$ cat src/rtl/bf_pkg.sv
// Shared definitions for the BF program sequencer: state encoding, opcodes, widths.
package bf_pkg;

    localparam int unsigned BYTE_W    = 8;
    localparam int unsigned STATE_W   = 2;
    localparam int unsigned RUN_CYC_W = 32;

    typedef enum logic [STATE_W-1:0] {
        ST_IDLE = 2'd0,
        ST_LOAD = 2'd1,
        ST_RUN  = 2'd2,
        ST_HALT = 2'd3
    } bf_state_e;

    localparam logic [BYTE_W-1:0] OP_NULL  = 8'h00;
    localparam logic [BYTE_W-1:0] OP_INC   = 8'h2B;
    localparam logic [BYTE_W-1:0] OP_IN    = 8'h2C;
    localparam logic [BYTE_W-1:0] OP_DEC   = 8'h2D;
    localparam logic [BYTE_W-1:0] OP_OUT   = 8'h2E;
    localparam logic [BYTE_W-1:0] OP_LEFT  = 8'h3C;
    localparam logic [BYTE_W-1:0] OP_RIGHT = 8'h3E;
    localparam logic [BYTE_W-1:0] OP_JZ    = 8'h5B;
    localparam logic [BYTE_W-1:0] OP_JNZ   = 8'h5D;

    function automatic logic is_terminator(input logic [BYTE_W-1:0] b);
        return b == OP_NULL;
    endfunction

endpackage

$ cat src/rtl/bf_halt_detect.sv
// Halt detector: flags a core that has sat on a terminator byte at the same
// address for three consecutive enabled cycles.
module bf_halt_detect
    import bf_pkg::*;
#(
    parameter int unsigned ADDR_W = 9
) (
    input  logic              clk,
    input  logic              reset,
    input  logic [ADDR_W-1:0] addr,
    input  logic [BYTE_W-1:0] data,
    input  logic              enable,
    output logic              halted
);

    localparam logic [1:0] CNT_MAX = 2'd3;

    logic [ADDR_W-1:0] addr_q;
    logic [1:0]        cnt_q;
    logic [1:0]        cnt_d;
    logic              stuck_c;

    // Count consecutive cycles parked on a terminator; any other cycle restarts the count.
    always_comb begin
        cnt_d   = 2'd0;
        stuck_c = enable && is_terminator(data) && (addr == addr_q);
        if (stuck_c) begin
            cnt_d = (cnt_q == CNT_MAX) ? CNT_MAX : cnt_q + 2'd1;
        end
    end

    // Previous-cycle address and the stuck counter.
    always_ff @(posedge clk) begin
        if (!reset) begin
            addr_q <= '0;
            cnt_q  <= 2'd0;
        end else begin
            addr_q <= addr;
            cnt_q  <= cnt_d;
        end
    end

    assign halted = (cnt_q == CNT_MAX);

endmodule

$ cat src/rtl/bf_program_sequencer.sv
// BF program sequencer: loads a null-terminated program from the host into the
// code RAM, then runs the core against it and detects when it halts.
// Optional feature macro: BF_SEQ_CYCLE_COUNT_EN (run_cycles counter).
module bf_program_sequencer
    import bf_pkg::*;
#(
    parameter int unsigned ADDR_SIZE_CODE = 9
) (
    input  logic                      clk,
    input  logic                      reset,
    input  logic                      host_start,
    input  logic                      host_run,
    input  logic                      host_valid,
    input  logic [BYTE_W-1:0]         host_data,
    output logic                      host_ready,
    output logic                      core_reset_n,
    input  logic [ADDR_SIZE_CODE-1:0] core_addr_code,
    output logic [BYTE_W-1:0]         core_data_code,
    output logic [ADDR_SIZE_CODE-1:0] ram_addr,
    output logic [BYTE_W-1:0]         ram_wdata,
    output logic                      ram_we,
    input  logic [BYTE_W-1:0]         ram_rdata,
    output logic [STATE_W-1:0]        state,
    output logic [ADDR_SIZE_CODE-1:0] load_len,
    output logic                      load_overflow,
    output logic [RUN_CYC_W-1:0]      run_cycles
);

    localparam int unsigned DEPTH = 2 ** ADDR_SIZE_CODE;
    localparam logic [ADDR_SIZE_CODE-1:0] PTR_LAST = ADDR_SIZE_CODE'(DEPTH - 1);

    localparam logic [STATE_W-1:0] S_IDLE = ST_IDLE;
    localparam logic [STATE_W-1:0] S_LOAD = ST_LOAD;
    localparam logic [STATE_W-1:0] S_RUN  = ST_RUN;
    localparam logic [STATE_W-1:0] S_HALT = ST_HALT;

    logic [STATE_W-1:0]        state_q;
    logic [STATE_W-1:0]        state_d;
    logic [ADDR_SIZE_CODE-1:0] ptr_q;
    logic [ADDR_SIZE_CODE-1:0] ptr_d;
    logic                      ovf_q;
    logic                      ovf_d;
    logic                      crn_q;
    logic                      crn_d;
    logic                      halted;
    logic                      halt_en_c;

    // State, write pointer, overflow flag and core reset release.
    always_ff @(posedge clk) begin
        if (!reset) begin
            state_q <= S_IDLE;
            ptr_q   <= '0;
            ovf_q   <= 1'b0;
            crn_q   <= 1'b0;
        end else begin
            state_q <= state_d;
            ptr_q   <= ptr_d;
            ovf_q   <= ovf_d;
            crn_q   <= crn_d;
        end
    end

    // Next-state logic and the shared RAM port mux (host writes in LOAD, core reads in RUN).
    always_comb begin
        state_d        = state_q;
        ptr_d          = ptr_q;
        ovf_d          = ovf_q;
        host_ready     = 1'b0;
        ram_we         = 1'b0;
        ram_addr       = ptr_q;
        ram_wdata      = OP_NULL;
        core_data_code = OP_NULL;

        case (state_q)
            S_IDLE: begin
                if (host_start) begin
                    state_d = S_LOAD;
                    ptr_d   = '0;
                    ovf_d   = 1'b0;
                end else if (host_run) begin
                    state_d = S_RUN;
                end
            end
            S_LOAD: begin
                if (ptr_q == PTR_LAST) begin
                    // Last slot is reserved for a forced terminator.
                    ram_we    = reset;
                    ram_wdata = OP_NULL;
                    ovf_d     = 1'b1;
                    state_d   = S_IDLE;
                end else begin
                    host_ready = reset;
                    if (host_valid && host_ready) begin
                        ram_we    = 1'b1;
                        ram_wdata = host_data;
                        if (is_terminator(host_data)) begin
                            state_d = S_IDLE;
                        end else begin
                            ptr_d = ptr_q + 1'b1;
                        end
                    end
                end
            end
            S_RUN: begin
                ram_addr       = core_addr_code;
                core_data_code = ram_rdata;
                if (host_start) begin
                    state_d = S_LOAD;
                    ptr_d   = '0;
                    ovf_d   = 1'b0;
                end else if (halted) begin
                    state_d = S_HALT;
                end
            end
            S_HALT: begin
                if (host_start) begin
                    state_d = S_LOAD;
                    ptr_d   = '0;
                    ovf_d   = 1'b0;
                end else if (host_run) begin
                    state_d = S_RUN;
                end
            end
            default: begin
                state_d = S_IDLE;
            end
        endcase

        // Core leaves reset only after a full cycle in RUN; HALT keeps it out of reset.
        crn_d = ((state_q == S_RUN) && (state_d == S_RUN)) || (state_d == S_HALT);
    end

    assign halt_en_c = (state_q == S_RUN) && crn_q;

    bf_halt_detect #(
        .ADDR_W (ADDR_SIZE_CODE)
    ) u_halt_detect (
        .clk    (clk),
        .reset  (reset),
        .addr   (core_addr_code),
        .data   (ram_rdata),
        .enable (halt_en_c),
        .halted (halted)
    );

    assign state         = state_q;
    assign load_len      = ptr_q;
    assign load_overflow = ovf_q;
    assign core_reset_n  = crn_q;

`ifdef BF_SEQ_CYCLE_COUNT_EN
    logic [RUN_CYC_W-1:0] cyc_q;

    // Count cycles the core actually executes; restart on each RUN entry, saturate.
    always_ff @(posedge clk) begin
        if (!reset) begin
            cyc_q <= '0;
        end else if ((state_q != S_RUN) && (state_d == S_RUN)) begin
            cyc_q <= '0;
        end else if (halt_en_c && (cyc_q != {RUN_CYC_W{1'b1}})) begin
            cyc_q <= cyc_q + 1'b1;
        end
    end

    assign run_cycles = cyc_q;
`else
    assign run_cycles = '0;
`endif

endmodule

$ cat config.mk
export PLATFORM = ihp-sg13g2
export DESIGN_NAME = bf_program_sequencer
export DESIGN_NICKNAME = d
export VERILOG_FILES = /design/src/rtl/bf_pkg.sv /design/src/rtl/bf_halt_detect.sv /design/src/rtl/bf_program_sequencer.sv
export SDC_FILE = /design/constraint.sdc
export NUM_CORES = 1
export LEC_CHECK = 0
export BUFFER_PORTS_ARGS = -buffer_cell sg13g2_buf_2
export CORE_MARGIN = 30
export CORE_UTILIZATION = 41
export CTS_CLUSTER_SIZE = 8
export DETAILED_ROUTE_END_ITERATION = 8
export PLACE_DENSITY = 0.77
export SYNTH_ARGS = -nofsm -noshare
export SYNTH_HDL_FRONTEND = slang
export SYNTH_SLANG_ARGS = --single-unit
export TNS_END_PERCENT = 50
$ cat constraint.sdc
create_clock -name clk -period 1.1 [get_ports clk]
set_input_delay 0.11 -clock clk [delete_from_list [all_inputs] [get_ports clk]]
set_output_delay 0.11 -clock clk [all_outputs]
set_load 0.05 [all_outputs]
# == Word level (Yosys, flattened, before mapping) ==
# Index checks and enable logic that the tools add are counted.
# classes
n_mux,27
n_reduce_logical,14
n_addsub,2
eq_ne,13
# ops
op,n
$mux W9,5
$mux W8,4
$pmux W9 S2,1
$logic_not A8 Y1,2
$mux W2,8
$eq A2 B2 Y1 const B,5
$add A9 B1 Y9 const B,1
$eq A9 B9 Y1,1
$eq A9 B9 Y1 const B,1
$ne A2 B2 Y1 const B,4
$mux W1,7
$pmux W2 S3,1
$logic_and A1 B1 Y1,5
$reduce_and A2 Y1,2
$reduce_and A4 Y1,1
$reduce_or A3 Y1,1
$add A2 B1 Y2 const B,1
$eq A2 B1 Y1 const B,1
$logic_not A2 Y1,1
$ne A2 B1 Y1 const B,1
$pmux W1 S2,1
$reduce_or A2 Y1,1
$logic_or A1 B1 Y1,1
# totals
out_inout_bits,72
input_bits,30
reg_bits,24
word_cells,62

# == Longest topological paths before layout ==
# Gate-level depths: netlist of run 1.
# logic_depth
ltp_word,8
mapped_depth,6
depth_no_buf,5

# == Cells and area by module ==
# Synthesis of run 1 repeated with hierarchy kept, for this count alone.
# hier_totals
hier_cells,200
area_unflattened_um2,2908.4
# by_module_without_submodules
module,cells_per_inst,n_inst,seq_area_each_um2,area_each_um2
bf_program_sequencer,156,1,636.9,2003.1
bf_halt_detect,44,1,538.9,905.4

# == Worst setup path before layout of run 1 ==
# No wires, ideal clock.
# synth_path
path_type,flip-flop to output port
from,register ptr_q[0] (netlist: load_len[0])
to,output port ram_wdata[0]
path_buffers,1
stages_incl_launch_ff,7
required_time_ns,0.990
arrival_ns,1.468
path_slack_ns,-0.478
path_cell_list,dfrbpq_1 -> and4_2 -> nand3_1 -> and2_1 -> and2_1 -> buf_4 -> and2_1
# synth_between
elab_chain_cells,3
# synth_lines
element,line_no,rtl
"start, declared",bf_program_sequencer.sv:39,logic [ADDR_SIZE_CODE-1:0] ptr_q;
"start signal, assigned",bf_program_sequencer.sv:57,ptr_q <= ptr_d;
$eq A9 B9 Y1,bf_program_sequencer.sv:85,if (ptr_q == PTR_LAST) begin
$mux W8,bf_program_sequencer.sv:85,
$mux W8,bf_program_sequencer.sv:74,case (state_q)
"end, declared",bf_program_sequencer.sv:20,"output logic [BYTE_W-1:0] ram_wdata,"
# Every way passes these cells.

# == Worst setup path in the final report of run 1 ==
# layout_path
from,register state_q[0] (netlist: state[0])
to,output port ram_wdata[4]
# layout_between
elab_chain_cells,2
# layout_lines
element,line_no,rtl
"start, declared",bf_program_sequencer.sv:37,logic [STATE_W-1:0] state_q;
"start signal, assigned",bf_program_sequencer.sv:56,state_q <= state_d;
$eq A2 B1 Y1,bf_program_sequencer.sv:74,
$mux W8,bf_program_sequencer.sv:74,
# Every way passes these cells.

==> results of run 1 <==
==> final cells by class <==
cell class	instances	area [sq um]	share of cell area
flip-flops and latches	24	1190	0.272
tie cells	56	406	0.0927
clock buffers	8	94.3	0.0215
inverters	10	54.4	0.0124
multi-input cells	126	1380	0.314
repair buffers	100	1260	0.288
==> stage by stage <==
stage	instance area [sq um]	setup TNS [ns]	total power [mW]
floorplan	3290	-2.71	1.51
global placement	3790	0	1.58
detailed placement	3790	0	1.59
CTS	4170	-1.33	2.01
global route	4390	-4.23	2.09
finish	4390	-1.88	2.03
==> power by group through the flow <==
stage | registers [mW] | clock network [mW] | logic [mW]
finish | 1.21 | 0.402 | 0.421
global route | 1.21 | 0.436 | 0.449
CTS | 1.21 | 0.406 | 0.394
detailed placement | 1.22 | 0 | 0.363
global placement | 1.22 | 0 | 0.359
floorplan | 1.24 | 0 | 0.270
==> synthesized netlist by cell type, drive strengths merged <==
cell type	instances	area (sq um)
buf	37	278
nor4	7	76.2
inv	10	54.4
tielo	1	7.26
nor2b	2	21.8
a21oi	17	160
o21ai	14	127
nor2	11	79.8
xor2	9	131
and2	31	281
a21o	1	12.7
nand4	3	32.7
tiehi	1	7.26
nand2b	4	36.3
nor3	3	34.5
and4	3	47.2
nand3b	1	12.7
dfrbpq	24	1180
nand2	7	50.8
and3	1	12.7
mux2	8	147
nand3	4	36.3
==> worst max path at each step <==
stage           startpoint            to  slack, ns  cells after the start
2_1_floorplan  load_len[0]  ram_wdata[0]      -0.27                      6
3_3_place_gp   load_len[3]  ram_wdata[7]       0.02                      6
3_5_place_dp   load_len[3]  ram_wdata[0]     0.0004                      6
4_1_cts        load_len[1]  ram_wdata[4]      -0.14                      6
5_1_grt        load_len[7]  ram_wdata[4]      -0.21                      6
6_report          state[0]  ram_wdata[4]      -0.15                      6
==> logic make-up (layout without fill, tap and decap cells) <==
group | Yosys count | in the layout | synth area share
muxes | 8 | 8 | 0.0521
other | 2 | 56 | 0.00514
buffers and inverters | 47 | 118 | 0.118
DFF | 24 | 24 | 0.417
and+or+nand+nor | 77 | 77 | 0.256
xor gates and xnor gates | 9 | 9 | 0.0463
AOI/OAI and AO/OA | 32 | 32 | 0.106
==> worst register-to-register path, stage delays in order, from the launching register on <==
cell and delay [ns]:
dfrbpq_2 0.20, and4_2 0.10, nand3_1 0.05, buf_1 0.08, buf_2 0.09, buf_8 0.08
nand4_1 0.21, nor4_2 0.18, nand2b_1 0.09
==> flip-flops by register name, summed over array words and instances, names as in the netlist <==
name / cells
u_halt_detect.cnt_q: 2
load_overflow: 1
u_halt_detect.addr_q: 9
core_reset_n: 1
state: 2
load_len: 9
==> what timing repair did <==
item | CTS | global route
cloned | 0 | 0
setup buffers | 3 | 4
pin swaps | 6 | 13
setup endpoints to repair | 26 | 38
gates resized for setup | 37 | 29
==> per-layer routing <==
layer,GRT usage,vias up,share of wire,wire length [um]
Metal3,0.0910,13,0.45,3960
Metal5,0,-,0,0
Metal4,0,0,0.0071,63
Metal2,0.136,642,0.55,4850
Metal1,-,843,-,-
==> qor.yml, run 1 <==
outcome: "finished, violations left"
violations: "negative setup slack"
viasPerCell: 4.62
cpPeakStageDelay_ns: 0.20
grt.overflow.total: 0
clk_pin_slew_ns: 0.05
layout-drive-gt1-share: 0.367
hold_buffers: 0
grtUsageTotal: 0.0556
synth-seq-area-share: 0.417
die_h_um: 143
core-area_sq_um: 6550
synth_area_sq_um: 2820
syn_avg_cell_area_sq_um: 14.2
holdWs_ns: 0.0605
setup_ws_ns: -0.149
cp_max_fo: 8
final_common_cell: "buf_2"
numClockSinks: 24
leakage_nw: 172
max_freq_mhz: 801
sequentialPowerShare: 0.595
crit_chain: "nor2b_2 > and2_1 > and2_2 > and2_2 > and2_2 > buf_8"
cp-start-kind: "register"
synth_seq_cells: 24
fin_util: 0.669
wirelength_um: 8870
dp_worst_setup_slack_ns: 0.000362
rr_endpoint: "load_len[2]"
p_int_mw: 1.54
drt_iter0_markers: 97
power.switching_mw: 0.493
r2r-start: "load_len[1]"
critPathBufInv: 1
dr_total_vias: 1498
die_w_um: 143
combPwrFrac: 0.207
n_tap_cell: 0
final_antenna_net_count: 0
io_pins: 102
insertion_delay_ns: 0.20
path_class: "register to output port"
min_period_ns: 1.25
layout_common_cells: "46 x buf_2, 32 x tielo, 26 x buf_1, 25 x buf_8, 24 x tiehi"
slew_viol_final: 0
finalCritPeriodShare: 1.14
grt_max_degree: 9
cts_root_buf: "buf_4"
p_sw_frac: 0.242
post_drt_wl_per_cell_um: 27.4
synthDistinctLibCells: 29
initial_core_util: 0.431
drv_fanout: 0
clock_skew_ns: 0.00580
place_congestion: 0.602
power.density_nw_per_um2: 464
ir_drop_mv: 3.90
hold_viol_final: 0
crit_top_cell: "and2_2"
max-cap-violations: 0
r2r_setup_slack_ns: -0.09
cts.htree.levels: 2
cp.arrival_ns: 1.14
final_cells: 324
slowest_stage: "dfrbpq_2"
cts.path.max_buffers: 2
setup_viol: 22
cp.required_ns: 0.99
endpoint_kind: "output port"
io_buffers: 69
timing.critical_path.max_delay_family: "simple AND/OR/NAND/NOR gates"
whs_endpoint: "state[1]"
grt_pass1_vias: 1554
placementRows: 21
antenna_found_initial: 0
p_clk_frac: 0.198
nets: 353
hp-class: "input port to register"
relSlewSlack: 0.906
fp.dieArea_sq_um: 20400
cts_inserted_buffers: 5
dp.cells: 309
rsz0062_at_grt: "yes"
synth_cells: 199
min_path_cells: 2
tightest_slew_ns: 0.235
dp_hpwl_um: 7320
ys_warn_count: 1
syn_to_final_growth_pct: 55.4
drtPass1Iterations: 4
grt_pass1_wl_um: 11800
cts_tree: "built"
insertedDiodeCount: 0
fillers: 333
min_from: "host_start"
reg2reg_depth: 8
drc: 0
No activity file was read; power rests on OpenSTA's default activity.
==> run 2, diff against run 1 <==
- PLACE_DENSITY: 0.77 -> not set
- PLACE_DENSITY_LB_ADDON: not set -> 0.25
==> qor.yml, run 2 (synthesis results as in run 1) <==
die_h_um: 143
combPwrFrac: 0.210
max-cap-violations: 0
dp_hpwl_um: 7290
path_class: "register to output port"
layout-drive-gt1-share: 0.387
place_congestion: 0.591
min_period_ns: 1.24
endpoint_kind: "output port"
p_clk_frac: 0.194
insertion_delay_ns: 0.19
fillers: 331
cp.arrival_ns: 1.13
violations: "negative setup slack"
drtPass1Iterations: 4
core-area_sq_um: 6550
wirelength_um: 8770
max_freq_mhz: 809
antenna_found_initial: 0
io_buffers: 69
final_antenna_net_count: 0
ir_drop_mv: 2.97
p_sw_frac: 0.237
slew_viol_final: 0
leakage_nw: 172
viasPerCell: 4.69
dp_worst_setup_slack_ns: 0.00432
stdcell_area_sq_um: 4390
placementRows: 21
cp-start-kind: "register"
drc: 0
initial_core_util: 0.431
total_power_mw: 2.03
cts_root_buf: "buf_4"
sequentialPowerShare: 0.596
fp.dieArea_sq_um: 20400
die_w_um: 143
nets: 352
syn_to_final_growth_pct: 55.6
hp-class: "input port to register"
insertedDiodeCount: 0
hold_viol_final: 0
cp_max_fo: 8
grt.overflow.total: 0
p_int_mw: 1.55
cts_inserted_buffers: 5
cts_tree: "built"
holdWs_ns: 0.0696
grt_pass1_wl_um: 12000
setup_ws_ns: -0.136
drv_fanout: 0
rsz0062_at_grt: "yes"
grt_max_degree: 9
clk_pin_slew_ns: 0.05
final_common_cell: "buf_2"
cp.required_ns: 0.99
relSlewSlack: 0.917
finalCritPeriodShare: 1.12
grtUsageTotal: 0.0549
dr_total_vias: 1515
grt_pass1_vias: 1653
cts.path.max_buffers: 2
drt_iter0_markers: 79
power.switching_mw: 0.482
fin_util: 0.670
n_tap_cell: 0
place_area_sq_um: 3800
cts.htree.levels: 2
setup_viol: 21
power.density_nw_per_um2: 462
post_drt_wl_per_cell_um: 27.1
numClockSinks: 24
clock_skew_ns: 0.00269
layout_common_cells: "49 x buf_2, 32 x tielo, 24 x tiehi, 22 x buf_8, 21 x buf_1"
io_pins: 102
outcome: "finished, violations left"
tightest_slew_ns: 0.208
==> run 2: cell count changes in the layout (fill, tap and decap cells not counted), sizes merged <==
cell  previous run  this run
buf            108       107
==> run 2: worst max-delay path: stages (launching register included) <==
cell	delay (ns)
dfrbpq_2	0.19
and4_2	0.18
nand3_1	0.12
and2_2	0.12
and2_2	0.12
and2_2	0.11
buf_8	0.09
==> run 2: what timing repair did <==
action | in CTS | in global routing
setup buffers | 4 | 5
endpoints found under the setup margin | 25 | 35
hold buffers | 0 | 0
gates resized for setup | 40 | 28
pin swaps | 6 | 11
==> run 2: layout make-up <==
cell class              instances  area (sq um)  area share
repair buffers                 99          1270       0.289
multi-input cells             126          1370       0.312
inverters                      10          54.4      0.0124
tie cells                      56           406      0.0926
clock buffers                   8          94.3      0.0215
flip-flops and latches         24          1190       0.272
==> run 2: power groups by stage <==
stage,clock [mW],sequential (mW),combinational (mW)
4_1_cts,0.401,1.21,0.396
5_1_grt,0.431,1.21,0.455
3_5_place_dp,0,1.22,0.364
2_1_floorplan,0,1.24,0.270
6_report,0.394,1.21,0.426
3_3_place_gp,0,1.22,0.363
==> run 2: final timing paths <==
check                     start             to  slack (ns)  depth (start not counted)
setup reg to reg    load_len[3]    load_len[0]       -0.07                          8
hold / removal       host_start       state[1]        0.07                          2
hold reg to reg   load_overflow  load_overflow        0.29                          2
setup / recovery    load_len[3]   ram_wdata[2]       -0.14                          6
==> run 2: stage by stage <==
step | std cells | TNS [ns]
final | 323 | -1.45
after detailed placement | 308 | 0
after global placement | 308 | 0
after floorplan | 253 | -2.71
after global routing | 323 | -3.10
after CTS | 320 | -1.08
==> run 2: routing by layer <==
metal	track usage	wire length, um	vias up
Metal5	0	0	-
Metal4	0	83	0
Metal3	0.0945	4010	21
Metal2	0.129	4680	652
Metal1	-	-	842
==> run 3, diff against run 2 <==
- CORE_UTILIZATION: 41 -> 46
- clock period: 1.1 -> 1.3 ns (I/O delays scaled with it)
==> qor.yml, run 3 (synthesis results as in run 1) <==
core-area_sq_um: 5880
dp_hpwl_um: 7030
insertedDiodeCount: 0
p_int_mw: 1.28
max_freq_mhz: 786
initial_core_util: 0.480
relSlewSlack: 0.917
layout-drive-gt1-share: 0.331
numClockSinks: 24
grtUsagemetal2: 0.134
die_w_um: 138
drc: 0
cts_tree: "built"
tightest_slew_ns: 0.209
cts_root_buf: "buf_4"
place_congestion: 0.597
io_buffers: 69
drt_iter0_markers: 83
p_sw_frac: 0.234
power.density_nw_per_um2: 420
p_clk_frac: 0.195
insertion_delay_ns: 0.19
wl_metal2_um: 4480
max-cap-violations: 0
final_common_cell: "buf_2"
cts.path.max_buffers: 2
combPwrFrac: 0.191
syn_to_final_growth_pct: 41.0
endpoint_kind: "output port"
grt_util_metal4: 0
grt_pass1_wl_um: 11300
cts_inserted_buffers: 5
hp-class: "input port to register"
fp.dieArea_sq_um: 19100
placementRows: 20
path_class: "register to output port"
stdcell_area_sq_um: 3980
clock_skew_ns: 0.00238
top_usage_layer: "Metal2"
drtPass1Iterations: 4
dr_wl_metal3_um: 3690
io_pins: 102
setup_viol: 0
leakage_nw: 136
finalCritPeriodShare: 0.978
nets: 343
use_metal3: 0.0922
layout_common_cells: "61 x buf_2, 32 x tielo, 24 x tiehi, 23 x buf_1, 20 x and2_1"
cts.htree.levels: 2
power.switching_mw: 0.392
ir_drop_mv: 8.14
cp-start-kind: "register"
hold_viol_final: 0
place_area_sq_um: 3660
cp.arrival_ns: 1.14
outcome: "completed"
die_h_um: 138
wirelength_um: 8310
min_period_ns: 1.27
sequentialPowerShare: 0.614
grt_max_degree: 9
viasPerCell: 4.72
slew_viol_final: 0
drv_fanout: 0
r2r_setup_slack_ns: 0.11
cp_max_fo: 8
post_drt_wl_per_cell_um: 26.5
rsz0062_at_grt: "yes"
antenna_found_initial: 0
final_antenna_net_count: 0
clk_pin_slew_ns: 0.05
n_tap_cell: 0
wl_metal4_um: 142
grt.overflow.total: 0
grt_pass1_vias: 1474
total_power_mw: 1.67
cp.required_ns: 1.17
grtUsageTotal: 0.0554
dr_total_vias: 1483
==> run 3: changes by cell type in the layout (fill, tap and decap cells not counted), sizes merged <==
cell	delta
buf	-9
==> run 3: final cells by class <==
class                      instances  area [sq um]
inverter                          10          54.4
fill                             346          1900
multi-input combinational        126          1330
timing repair buffer              90           902
sequential                        24          1190
tie                               56           406
clock buffer                       8          94.3
==> run 3: metrics by stage <==
stage | utilization | setup WS (ns) | setup TNS, ns | hold WS [ns] | cells
3_5_place_dp | 0.623 | 0.145 | 0 | 0.286 | 294
3_3_place_gp | 0.623 | 0.149 | 0 | 0.273 | 294
6_report | 0.677 | 0.0283 | 0 | 0.0987 | 314
4_1_cts | 0.651 | 0.000291 | 0 | 0.0879 | 305
5_1_grt | 0.677 | -0.0362 | -0.267 | 0.0885 | 314
2_1_floorplan | - | -0.0869 | -0.753 | 0.188 | 253
==> run 3: what timing repair did <==
action,in CTS,in global routing
gates resized for setup,12,11
hold buffers,0,0
setup buffers,3,9
setup endpoints to repair,16,10
pin swaps,2,2
==> run 3: critical path, stage by stage, from the launching register on <==
cell and delay [ns]:
dfrbpq_2 0.20, and4_2 0.21, nand3_1 0.11, and2_2 0.12, and2_2 0.12, and2_2 0.11, buf_8 0.09
==> run 3: routing by layer <==
layer   share of wire  up-vias
Metal4          0.017        0
Metal5              0        -
Metal2           0.54      641
Metal3           0.44       18
Metal1              -      824
==> run 3: path summary, 6_finish.rpt <==
kind                   end     startpoint  cells after the start
min               state[1]     host_start                      2
max           ram_wdata[6]    load_len[3]                      6
max reg2reg    load_len[6]    load_len[3]                      6
min reg2reg  load_overflow  load_overflow                      2
==> run 3: power by group through the flow <==
stage          Clock [mW]  Combinational [mW]  Sequential, mW
5_1_grt             0.363               0.342            1.02
4_1_cts             0.339               0.304            1.03
2_1_floorplan           0               0.224            1.05
3_5_place_dp            0               0.298            1.04
6_report            0.325               0.320            1.03
3_3_place_gp            0               0.296            1.04
